File: src/rtl/coffee_brew_arbiter.sv
// rtl/coffee_brew_arbiter.sv - round-robin arbiter sequencing one shared brew/pour unit
// Grants one front-end at a time, then walks cup check, heat, pour and rinse phases.
module coffee_brew_arbiter #(
  parameter int N_REQ        = 4,
  parameter int BREW_CYCLES  = 8,
  parameter int POUR_CYCLES  = 4,
  parameter int CLEAN_CYCLES = 2,
  parameter int CUP_TIMEOUT  = 16
) (
  input  logic             clk,
  input  logic             reset,
  input  logic [N_REQ-1:0] req,
  input  logic             cup_ok,
  output logic [N_REQ-1:0] gnt,
  output logic             busy,
  output logic             heater_on,
  output logic             valve_open,
  output logic             done,
  output logic             done_ok,
  output logic [2:0]       done_id,
  output logic [2:0]       state
);

  typedef enum logic [2:0] {
    S_IDLE     = 3'd0,
    S_CUP_WAIT = 3'd1,
    S_BREW     = 3'd2,
    S_POUR     = 3'd3,
    S_CLEAN    = 3'd4
  } state_t;

  localparam int CW = 16;

  logic [2:0]       r_state, w_state_nxt;
  logic [CW-1:0]    r_cnt, w_cnt_nxt;
  logic [N_REQ-1:0] r_gnt, w_gnt_nxt;
  logic [2:0]       r_ptr, w_ptr_nxt;
  logic             r_done, w_done_nxt;
  logic             r_done_ok, w_done_ok_nxt;
  logic [2:0]       r_done_id, w_done_id_nxt;
  logic [7:0]       w_req8;
  logic [2:0]       w_idx, w_win;
  logic             w_found;

  assign w_req8 = 8'(req);

  always_comb begin
    w_state_nxt   = r_state;
    w_cnt_nxt     = r_cnt;
    w_gnt_nxt     = r_gnt;
    w_ptr_nxt     = r_ptr;
    w_done_nxt    = 1'b0;
    w_done_ok_nxt = 1'b0;
    w_done_id_nxt = 3'd0;
    w_found       = 1'b0;
    w_win         = 3'd0;
    w_idx         = 3'd0;

    // Scan starts just after the last served index so every requester gets a turn.
    for (int i = 1; i <= N_REQ; i++) begin
      w_idx = 3'((int'(r_ptr) + i) % N_REQ);
      if (!w_found && w_req8[w_idx]) begin
        w_found = 1'b1;
        w_win   = w_idx;
      end
    end

    case (r_state)
      S_IDLE: begin
        if (w_found) begin
          w_state_nxt = S_CUP_WAIT;
          w_gnt_nxt   = N_REQ'(1) << w_win;
          w_ptr_nxt   = w_win;
          w_cnt_nxt   = CW'(CUP_TIMEOUT - 1);
        end
      end
      S_CUP_WAIT: begin
        if (cup_ok) begin
          w_state_nxt = S_BREW;
          w_cnt_nxt   = CW'(BREW_CYCLES - 1);
        end else if (r_cnt == '0) begin
          w_state_nxt   = S_CLEAN;
          w_gnt_nxt     = '0;
          w_done_nxt    = 1'b1;
          w_done_id_nxt = r_ptr;
          w_cnt_nxt     = CW'(CLEAN_CYCLES - 1);
        end else begin
          w_cnt_nxt = r_cnt - CW'(1);
        end
      end
      S_BREW: begin
        if (r_cnt == '0) begin
          w_state_nxt = S_POUR;
          w_cnt_nxt   = CW'(POUR_CYCLES - 1);
        end else begin
          w_cnt_nxt = r_cnt - CW'(1);
        end
      end
      S_POUR: begin
        // A missing cup stops the pour immediately rather than finishing the count.
        if (!cup_ok || r_cnt == '0) begin
          w_state_nxt   = S_CLEAN;
          w_gnt_nxt     = '0;
          w_done_nxt    = 1'b1;
          w_done_ok_nxt = cup_ok;
          w_done_id_nxt = r_ptr;
          w_cnt_nxt     = CW'(CLEAN_CYCLES - 1);
        end else begin
          w_cnt_nxt = r_cnt - CW'(1);
        end
      end
      S_CLEAN: begin
        if (r_cnt == '0) begin
          w_state_nxt = S_IDLE;
        end else begin
          w_cnt_nxt = r_cnt - CW'(1);
        end
      end
      default: begin
        w_state_nxt = S_IDLE;
        w_gnt_nxt   = '0;
        w_cnt_nxt   = '0;
      end
    endcase
  end

  always_ff @(posedge clk or negedge reset) begin
    if (!reset) begin
      r_state   <= S_IDLE;
      r_cnt     <= '0;
      r_gnt     <= '0;
      r_ptr     <= 3'(N_REQ - 1);
      r_done    <= 1'b0;
      r_done_ok <= 1'b0;
      r_done_id <= 3'd0;
    end else begin
      r_state   <= w_state_nxt;
      r_cnt     <= w_cnt_nxt;
      r_gnt     <= w_gnt_nxt;
      r_ptr     <= w_ptr_nxt;
      r_done    <= w_done_nxt;
      r_done_ok <= w_done_ok_nxt;
      r_done_id <= w_done_id_nxt;
    end
  end

  assign gnt        = r_gnt;
  assign busy       = (r_state != S_IDLE);
  assign heater_on  = (r_state == S_BREW);
  assign valve_open = (r_state == S_POUR);
  assign done       = r_done;
  assign done_ok    = r_done_ok;
  assign done_id    = r_done_id;
  assign state      = r_state;

endmodule
File: config.mk
export PLATFORM = asap7
export DESIGN_NAME = coffee_brew_arbiter
export DESIGN_NICKNAME = d
export VERILOG_FILES = /design/src/rtl/coffee_brew_arbiter.sv
export SDC_FILE = /design/constraint.sdc
export NUM_CORES = 1
export LEC_CHECK = 0
export BUFFER_PORTS_ARGS = -buffer_cell BUFx2_ASAP7_75t_R
export CAP_MARGIN = 15
export CELL_PAD_IN_SITES_DETAIL_PLACEMENT = 1
export CELL_PAD_IN_SITES_GLOBAL_PLACEMENT = 1
export CORE_MARGIN = 1
export CORE_UTILIZATION = 52
export CORNER = TC
export CTS_CLUSTER_DIAMETER = 15
export DETAILED_ROUTE_END_ITERATION = 12
export GPL_TIMING_DRIVEN = 0
export MAX_ROUTING_LAYER = M5
export PLACE_DENSITY = 0.89
export SLEW_MARGIN = 30
export SYNTH_ARGS = -nofsm -noshare
export SYNTH_HDL_FRONTEND = slang
export SYNTH_SLANG_ARGS = --single-unit
File: constraint.sdc
# times in ps, capacitances in fF
create_clock -name clk -period 501 [get_ports clk]
set_input_delay 50.1 -clock clk [delete_from_list [all_inputs] [get_ports clk]]
set_output_delay 50.1 -clock clk [all_outputs]
set_load 3 [all_outputs]
# --- Word level (Yosys, flattened, before mapping) ---
# Index checks and enable logic that the tools add are counted.
op_classes:
  div_mod_pow: 0
  order_cmp: 4
  eq_ne: 12
  n_addsub: 5
  n_shift: 1
  bitwise: 5
  n_reduce_logical: 20
  n_mul: 0
  n_mux: 45
ops:
  columns: ["cell", "n"]
  rows:
  - ["two-way mux 16 bit", 6]
  - ["one-hot mux 16 bit (5 select lines)", 1]
  - ["two-way mux 3 bit", 13]
  - ["zero test 16 bit", 1]
  - ["less-than comparator 3 x 4 -> 1 bit, second input constant", 4]
  - ["two-way mux 4 bit", 4]
  - ["one-hot mux 4 bit (4 select lines)", 1]
  - ["subtractor 16 x 1 -> 16 bit, second input constant", 1]
  - ["one-hot mux 3 bit (5 select lines)", 1]
  - ["two-way mux 1 bit", 13]
  - ["binary-select mux 1 bit (select 3 bit)", 4]
  - ["inequality test 2 bit, second input constant", 5]
  - ["AND reduction 5 bit", 2]
  - ["OR reduction 2 bit", 5]
  - ["== test 3 x 2 -> 1 bit, second input constant", 2]
  - ["one-hot mux 3 bit (2 select lines)", 1]
  - ["adder 2 x 1 -> 2 bit, second input constant", 2]
  - ["adder 2 bit, second input constant", 2]
  - ["AND 1 bit, first input constant", 4]
  - ["zero test 1 bit", 4]
  - ["inequality test 2 x 1 -> 1 bit, second input constant", 2]
  - ["AND reduction 2 bit", 2]
  - ["<< shifter 1 x 3 -> 4 bit, first input constant", 1]
  - ["== test 3 x 1 -> 1 bit, second input constant", 1]
  - ["other kinds (8)", 10]
word_totals:
  memories: 0
  regBits: 31
  latchBits: 0
  ramBits: 0
  romBits: 0

# --- Longest topological paths before layout ---
# Gate-level depths: netlist of the first run.
logic_depth:
  word_depth: 18
  mapped_depth: 8
  depth_no_buf: 5

# --- Least setup slack after synthesis of the first run ---
# OpenSTA, ideal clock, no wires.
synth_path:
  kind: "register -> register"
  startpoint: "reg r_cnt[0]"
  endpoint: "reg r_cnt[13]"
  synth_period_minus_slack_ps: 290.9
  t_arrival_ps: 272.1
  stages_incl_launch_ff: 9
  required_time_ps: 482.2
  n_path_buf: 3
  path_slack_ps: 210.1
  cell_sequence: "DFFASRHQNx1 -> BUFx6f -> AND4x2 -> AND3x4 -> BUFx12f -> AO31x2 -> BUFx6f -> OA31x2 -> OA21x2"
synth_via:
  elab_chain_len: 4
  word_cells_on_any_way: 11
  cone_classes: "1 x add/sub; 1 x eq/ne; 6 x mux; 3 x reduce/logical"
synth_lines:
  columns: ["item", "line_no", "text"]
  rows:
  - ["from (decl)", "35", "logic [CW-1:0] r_cnt, w_cnt_nxt;"]
  - ["from (signal assigned)", "138", "r_cnt <= w_cnt_nxt;"]
  - ["subtractor 16 x 1 -> 16 bit / zero test 16 bit (equally long branches)", null, null]
  - ["two-way mux 16 bit / logical OR 1 bit (equally long branches)", "81, 101", null]
  - ["two-way mux 16 bit, on equally long branches", "78, 101", null]
  - ["one-hot mux 16 bit (5 select lines)", "68", "case (r_state)"]
# Several ways; a longest one is shown, not always the timed one. The select of a mux whose other input is x is not followed.
# A chain may end at the register's enable or synchronous reset.

# --- Worst setup path in the final report of the first run ---
layout_path:
  startpoint: "reg r_cnt[8]"
  endpoint: "reg r_cnt[12]"
# The elaborated chain is that of the path after synthesis.

==> flow_summary_export.csv, run 1 <==
group,metric,value,unit
worst_setup_path,crit_type,"flop to flop",
synth,async_reset_ff_share,100,%
drt,top_layer,"M5",
cts,cts_tree,"built",
worst_setup_path,startpoint_type,"flop",
power,leakagePower,26.6,nW
worst_setup_path,worstRegToRegCells,6,
cts,clk_latency,51,ps
drt,wire_per_inst,1.89,µm
sta,rsz0062_at_grt,"no",
die,ios,22,
sta,finalCriticalPeriod,323,ps
synth,synth_compound_area_share,27.1,%
die,die_h,9.61,µm
cts,cts_made_buffers,5,
synth,synth_area,30.1,µm²
worst_setup_path,end_kind,"flop",
final_layout,syn2layout_area_growth,16.9,%
cts,numClockSinks,29,
power,peakVddDrop,2250,µV
drt,wl_m3,330,µm
final_layout,register_area,11.0,µm²
worst_setup_path,critical-path-max-stage-delay,85,ps
sta,tns,0,ps
global_route,grt-ovfl-total,0,
synth,synth_area_leader_cell,"DFFASRHQNx1",
run,cap_violations,0,
worst_setup_path,cpMaxStageDelayCell,"DFFASRHQNx1",
synth,synthCells,216,
drt,ant_nets,0,
die,initial_utilization,54.7,%
die,dieArea,92.4,µm²
final_layout,nNetsFinal,277,
final_layout,diodes,0,
sta,relSlewSlack,58.8,%
cts,cts.path.max_buffers,2,
drt,post-route-drc-count,0,
global_route,grt_start_max_net_pins,30,
synth,ys_seq_area_share,36.5,%
worst_setup_path,path_cells,"AND4x1 -> NAND3x1 -> OA31x2 -> BUFx2 -> AND3x1 -> OA21x2",
worst_setup_path,reg2reg_to,"r_cnt[12]",
synth,synth_xor_area_share,0.532,%
synth,ys_seq_elements,29,
place,port-buffer-count,19,
global_route,grt_usage,11.4,%
cts,ctsHtreeMaxLevel,2,
sta,clock_skew,4.64,ps
place,gp_congestion,0.588,
drt,viasPerCell,6.70,
sta,hold_viol,0,
die,std_cell_rows,27,
worst_setup_path,worstPathArrival,358,ps
place,hpwl,449,µm
final_layout,drive_gt1_share,36.9,%
sta,timing.final.crit_share,64.5,%
sta,tightestPinTransition,132,ps
synth,synth.distinct_cells,40,
synth,ys.flop_type,"DFFASRHQNx1",
worst_setup_path,r2r-start,"r_cnt[8]",
cts,cts-resized-gates,0,
power,p_per_area,11700,nW/µm²
global_route,grt_pass1_wl,1000,µm
final_layout,multiInputGateArea,16.6,µm²
worst_setup_path,cp.required,536,ps
cts,postCtsSetupBuffers,0,
drt,m4WireLength,46,µm
synth,avgSynthCellArea,0.140,µm²
sta,drv_slew,0,
place,post_dp_cell_area,34.3,µm²
drt,wl,613,µm
synth,synthAdderAreaFrac,0.435,%
global_route,grt_pass1_vias,2115,
final_layout,fin_area,35.2,µm²
cts,clkTransAtPathRegs,29,ps
min_path,hp-class,"input pin to asynchronous set/reset pin",
final_layout,n_fill_cell,421,
synth,synthSimpleGateAreaFrac,27.0,%
synth,synth_commonest_cells,"DFFASRHQNx1, INVx1, AND2x2",
drt,drt_iter0_markers,53,
run_status,status,"completed",
synth,synth.area.top_cells,"DFFASRHQNx1, OA21x2, AND2x2",
sta,fin_ws,178,ps
sta,clock.fmax,3100,MHz
die,die_w,9.61,µm
cts,cts_hold_buf,0,
synth,yosysMostFrequentCell,"DFFASRHQNx1",
worst_setup_path,rrSetupSlack,178,ps
sta,finalSetupViolCount,0,
drt,wl_m2,225,µm
die,core_area,55.1,µm²
synth,ys_warn_count,1,
power,finalPower,411,µW
drt,via_count,2177,
worst_setup_path,worstPathMaxFanout,10,
sta,hold_slack,17.0,ps
place,pre_cts_ws,188,ps
synth,yosysTopAreaCellShare,36.5,%
drt,drtPass1Iterations,4,
synth,synth_comb_area_leader,"compound AO/OA/AOI/OAI gates",
cts,root_buffer,"BUFx2",
## registers in the layout, summed over array words and instances, names as in the netlist
name     cells
r_cnt       16
gnt          4
state        3
done_id      2
r_ptr        2
done         1
done_ok      1
## worst max path at each step
stage	to	cells past startpoint	start
6_report	r_cnt[12]	6	r_cnt[8]
5_1_grt	r_cnt[12]	6	r_cnt[9]
4_1_cts	r_cnt[12]	6	r_cnt[8]
3_5_place_dp	r_cnt[12]	6	r_cnt[8]
3_3_place_gp	r_cnt[12]	6	r_cnt[8]
2_1_floorplan	r_cnt[13]	8	r_cnt[0]
## routing by layer
layer,vias to the layer above,GRT usage (%)
M3,93,19.2
M1,841,-
M7,-,-
M6,0,-
M5,0,2.10
M4,15,2.55
M2,1228,18.4
## cell families (layout without fill, tap and decap cells)
family / after synthesis / after routing
compound gates: 65 / 65
xor+xnor: 1 / 1
fa+ha+maj: 1 / 1
buf+inv: 37 / 64
flops: 29 / 29
other cells: 2 / 30
simple gates: 81 / 81
## per-stage QoR
step	instances	util (%)
final	325	63.9
after detailed placement	317	62.3
after floorplan	244	-
after CTS	325	63.9
after global routing	325	63.9
after global placement	317	62.3
## placed cells by master (no fill, tap or decap), drive strengths merged, types with 3 or more instances in the layout
cell | Yosys | routed
AND2 | 16 | 16
AND3 | 14 | 14
AND4 | 6 | 6
AND5 | 3 | 3
AO21 | 13 | 13
AOI21 | 7 | 7
BUF | 14 | 41
DFFASRHQN | 29 | 29
INV | 23 | 23
NAND2 | 15 | 15
NAND3 | 5 | 5
NOR2 | 6 | 6
OA21 | 15 | 15
OA211 | 7 | 7
OA31 | 4 | 4
OAI21 | 3 | 3
OAI22 | 4 | 4
OR2 | 3 | 3
OR3 | 8 | 8
TIEHI | 1 | 29
## where the power goes
part           switching (mW)  internal (mW)
clock network          0.0242         0.0317
logic                   0.143          0.117
registers              0.0152         0.0793
## critical path: cells and delay by family (launching register included)
kind                   cells  cell delay, ps
AO/OA/AOI/OAI              2              68
buffers and inverters      1              35
flip-flops                 1              85
AND/OR/NAND/NOR            3             117
## cell type report
cell class | count | share of cell area (%)
Multi-Input combinational cell | 148 | 47.1
Sequential cell | 29 | 31.2
Tap cell | 54 | 4.47
Buffer | 14 | 4.10
Timing Repair Buffer | 19 | 3.93
Tie cell | 30 | 3.72
Inverter | 23 | 2.85
Clock buffer | 8 | 2.61
Power figures use the tool's default switching activity.
==> run 2: changes to the inputs <==
Settings changed: CORE_UTILIZATION 52 to 43, PLACE_DENSITY 0.89 to 0.79.
Clock period 501 ps to 280 ps, I/O delays scaled along.
==> flow_summary_export.csv, run 2 (synthesized netlist as in run 1, its figures left out) <==
group,metric,value,unit
place,pre_cts_ws,-32.5,ps
worst_setup_path,cpMaxStageDelayCell,"DFFASRHQNx1",
sta,relSlewSlack,58.0,%
worst_setup_path,crit_start,"r_cnt[0]",
sta,finalCriticalPeriod,274,ps
die,std_cell_rows,30,
power,leakagePower,31.0,nW
worst_setup_path,cp_common_cell,"BUFx6f",
final_layout,n_fill_cell,502,
sta,clock.fmax,3650,MHz
place,hpwl,446,µm
die,ios,22,
drt,via_count,2283,
worst_setup_path,worstPathMaxFanout,8,
drt,ant_nets,0,
final_layout,nNetsFinal,304,
worst_setup_path,r2r-start,"r_cnt[0]",
cts,root_buffer,"BUFx2",
final_layout,final_cell_mix,"BUFx2, DFFASRHQNx1, TIEHIx1",
worst_setup_path,cp.required,315,ps
cts,clk_latency,50,ps
die,initial_utilization,44.7,%
sta,tightestPinTransition,134,ps
cts,clkTransAtPathRegs,29,ps
drt,wl,656,µm
cts,cts_tree,"built",
sta,clock_skew,4.17,ps
cts,ctsHtreeMaxLevel,2,
drt,wire_per_inst,1.84,µm
worst_setup_path,path_cells,"BUFx6f -> AND4x2 -> AND3x4 -> AO31x2 -> BUFx6f -> OA31x2 -> OA21x2",
final_layout,mostFrequentLayoutCell,"BUFx2",
worst_setup_path,crit_type,"flop to flop",
worst_setup_path,startpoint_type,"flop",
worst_setup_path,cp_top_family,"compound AO/OA/AOI/OAI gates",
sta,hold_slack,10.5,ps
cts,cts_made_buffers,5,
die,core_area,67.4,µm²
worst_setup_path,worstPathArrival,308,ps
final_layout,top_register,"r_cnt",
die,die_h,10.4,µm
final_layout,syn2layout_area_growth,25.4,%
die,dieArea,108,µm²
worst_setup_path,critical-path-max-stage-delay,62,ps
power,p_per_area,20300,nW/µm²
place,gp_congestion,0.543,
cts,numClockSinks,29,
cts,cts.path.max_buffers,2,
drt,viasPerCell,6.39,
drt,drt_iter0_markers,50,
die,die_w,10.4,µm
run,cap_violations,0,
sta,hold_viol,0,
power,peakVddDrop,4320,µV
final_layout,diodes,0,
worst_setup_path,end_kind,"flop",
final_layout,drive_gt1_share,44.4,%
global_route,grt_pass1_wl,1050,µm
worst_setup_path,cp.buffers_inverters,2,
drt,post-route-drc-count,0,
global_route,grt-ovfl-total,0,
final_layout,fin_util,56.1,%
global_route,grt_start_max_net_pins,30,
sta,finalSetupViolCount,0,
drt,drtPass1Iterations,4,
min_path,hp-class,"input pin to asynchronous set/reset pin",
sta,timing.final.crit_share,97.7,%
final_layout,largest_register_ffs,16,
sta,rsz0062_at_grt,"no",
sta,drv_slew,0,
place,port-buffer-count,19,
global_route,grt_usage,9.79,%
sta,fin_ws,6.39,ps
global_route,grt_pass1_vias,2196,
run_status,status,"completed",
run 2: cell count changes in the layout (fill, tap and decap cells not counted), sizes merged:
cell | previous run | this run
AND3 | 14 | 15
BUF | 41 | 66
run 2: metrics by stage:
| step | setup TNS, ps | instance area (µm²) | power (mW) | cells |
|---|---|---|---|---|
| 2_1_floorplan | -46.2 | 31.4 | 0.566 | 244 |
| 3_3_place_gp | -372 | 34.5 | 0.630 | 323 |
| 3_5_place_dp | -405 | 34.5 | 0.636 | 323 |
| 4_1_cts | 0 | 37.2 | 0.750 | 353 |
| 5_1_grt | 0 | 37.8 | 0.793 | 357 |
| 6_report | 0 | 37.8 | 0.765 | 357 |
run 2: timing repair:
action / 4_1_cts / 5_1_grt
pin swaps: 5 / 3
gates resized for setup: 6 / 7
setup buffers: 23 / 3
cloned: 0 / 1
endpoints found under the hold margin: 19 / 0
endpoints found under the setup margin: 20 / 14
hold buffers: 1 / 0
run 2: final cells by class:
class	count	area (µm²)	area share, %
flip-flops and latches	29	11.0	29.1
clock buffers	7	0.612	1.62
well taps	60	1.75	4.63
tie cells	30	1.31	3.47
repair buffers	46	3.79	10.0
multi-input cells	149	17.0	45.0
inverters	23	1.05	2.78
plain buffers	13	1.28	3.40
run 2: path summary, 6_finish.rpt:
kind | slack (ps) | endpoint | depth (start not counted)
setup / recovery | 6 | r_cnt[14] | 7
hold / removal | 10 | r_cnt[5] | 2
hold reg to reg | 56 | gnt[1] | 1
min in group clk | 13 | done_ok | 2
setup reg to reg | 6 | r_cnt[14] | 7
max in group asynchronous | 202 | r_ptr[0] | 2
run 2: layer usage:
layer,part of all wire [%],vias up,wire (µm),track usage [%]
M4,4.6,18,30,2.05
M3,52,86,343,16.0
M2,41,1284,269,16.7
M5,2.0,0,13,1.51
M6,0,0,0,-
M1,-,895,-,-
M7,0,-,0,-
run 2: power breakdown:
group | leakage (nW) | switching (mW) | internal [mW]
Clock | 0.648 | 0.0417 | 0.0335
Combinational | 25.9 | 0.280 | 0.248
Sequential | 4.47 | 0.0190 | 0.142
==> run 3: changes to the inputs <==
Settings changed: REMOVE_ABC_BUFFERS set to 1.
==> flow_summary_export.csv, run 3 (synthesized netlist as in run 1, its figures left out) <==
group,metric,value,unit
drt,ant_nets,0,
cts,clkTransAtPathRegs,31,ps
place,port-buffer-count,20,
sta,clock.fmax,3600,MHz
min_path,hp-class,"input pin to asynchronous set/reset pin",
final_layout,finish.cell_count_without_fillers,355,
global_route,grt_pass1_vias,2197,
worst_setup_path,r2r-start,"r_cnt[1]",
sta,hold_viol,0,
worst_setup_path,crit_start,"r_cnt[1]",
sta,relSlewSlack,57.6,%
cts,cts.path.max_buffers,2,
power,p_per_area,20600,nW/µm²
final_layout,diodes,0,
power,internal-power,426,µW
sta,finalSetupViolCount,0,
power,power.switching,349,µW
sta,tns,0,ps
final_layout,final_cell_mix,"BUFx3, DFFASRHQNx1, TIEHIx1",
power,netSwitchingFraction,45.1,%
die,std_cell_rows,30,
drt,via_count,2394,
cts,cts_tree,"built",
power,clockPowerShare,10.4,%
worst_setup_path,startpoint_type,"flop",
die,ios,22,
drt,post-route-drc-count,0,
final_layout,mostFrequentLayoutCell,"BUFx3",
drt,wire_per_inst,1.90,µm
power,leakagePower,30.2,nW
cts,numClockSinks,29,
sta,tightestPinTransition,136,ps
sta,hold_slack,7.58,ps
sta,finalCriticalPeriod,277,ps
sta,clock_skew,4.84,ps
cts,root_buffer,"BUFx2",
final_layout,largest_register_ffs,16,
power,peakVddDrop,3980,µV
place,hpwl,412,µm
cts,cts_made_buffers,5,
die,core_area,67.4,µm²
die,die_w,10.4,µm
final_layout,nNetsFinal,301,
worst_setup_path,cp.required,330,ps
worst_setup_path,worstPathMaxFanout,9,
global_route,grt_pass1_wl,1060,µm
worst_setup_path,end_kind,"flop",
die,initial_utilization,44.7,%
sta,drv_slew,0,
global_route,grt-ovfl-total,0,
drt,viasPerCell,6.74,
cts,ctsHtreeMaxLevel,2,
run,cap_violations,0,
run_status,status,"completed",
drt,drt_iter0_markers,48,
place,dpl.cell_count,310,
global_route,grt_start_max_net_pins,30,
global_route,grt_usage,9.87,%
place,gp_congestion,0.558,
cts,clk_latency,52,ps
power,comb_power_share,68.0,%
final_layout,top_register,"r_cnt",
worst_setup_path,crit_type,"flop to flop",
die,die_h,10.4,µm
final_layout,drive_gt1_share,44.7,%
worst_setup_path,worstRegToRegCells,5,
drt,wl,675,µm
final_layout,syn2layout_area_growth,24.9,%
worst_setup_path,worstPathArrival,327,ps
power,seq_power_share,21.6,%
sta,timing.final.crit_share,99.1,%
drt,drtPass1Iterations,2,
die,dieArea,108,µm²
run 3: changes by cell type in the layout (fill, tap and decap cells not counted), moves of 2 or more:
| cell | before | now |
|---|---|---|
| INVx1 | 20 | 22 |
| BUFx4f | 2 | 0 |
| INVx2 | 3 | 1 |
| BUFx3 | 27 | 33 |
| BUFx6f | 4 | 1 |
| OR3x2 | 0 | 2 |
| BUFx2 | 32 | 27 |
run 3: path summary, 6_finish.rpt:
kind	slack (ps)	end
worst max-delay path	3	r_cnt[12]
worst min-delay path	8	r_cnt[6]
worst max register to register	3	r_cnt[12]
worst min register to register	56	gnt[1]
max in group asynchronous	201	r_ptr[1]
min in group clk	12	done_ok
run 3: worst max-delay path: stages (launching register included):
cell,delay [ps]
DFFASRHQNx1,70
AND4x2,55
AND3x4,43
AOI22x1,28
OR3x2,51
OA21x2,23
run 3: what timing repair did:
item,in CTS,in global routing
endpoints found under the setup margin,32,19
setup buffers,23,11
endpoints found under the hold margin,27,0
gates resized for setup,5,5
hold buffers,1,0
pin swaps,4,8
cloned,2,0
run 3: per-layer routing:
layer  GRT usage (%)  wire length, µm
M7                 -                0
M5              1.62               11
M4              1.86               51
M6                 -                0
M2              17.2              265
M3              16.0              346
run 3: layout make-up:
class	instances	area, µm²
fill	492	29.7
multi-input combinational	150	17.3
sequential	29	11.0
timing repair buffer	55	4.56
tap	60	1.75
tie	30	1.31
inverter	23	1.02
clock buffer	7	0.612
clock inverter	1	0.0729
run 3: power groups by stage:
| stage | registers, mW | clock network (mW) | logic (mW) |
|---|---|---|---|
| after floorplan | 0.199 | 0 | 0.333 |
| after global placement | 0.208 | 0 | 0.389 |
| after detailed placement | 0.208 | 0 | 0.394 |
| after CTS | 0.168 | 0.0810 | 0.490 |
| after global routing | 0.170 | 0.0839 | 0.549 |
| final | 0.168 | 0.0803 | 0.527 |
run 3: metrics by stage:
stage | setup WS [ps] | cell area [µm²] | utilization [%] | power, mW
global placement | -75.7 | 33.1 | 49.2 | 0.597
finish | 2.55 | 37.6 | 55.9 | 0.775
detailed placement | -77.5 | 33.1 | 49.2 | 0.602
CTS | 0.936 | 36.5 | 54.1 | 0.740
floorplan | -50.2 | 29.9 | - | 0.532
global route | -2.16 | 37.6 | 55.9 | 0.803
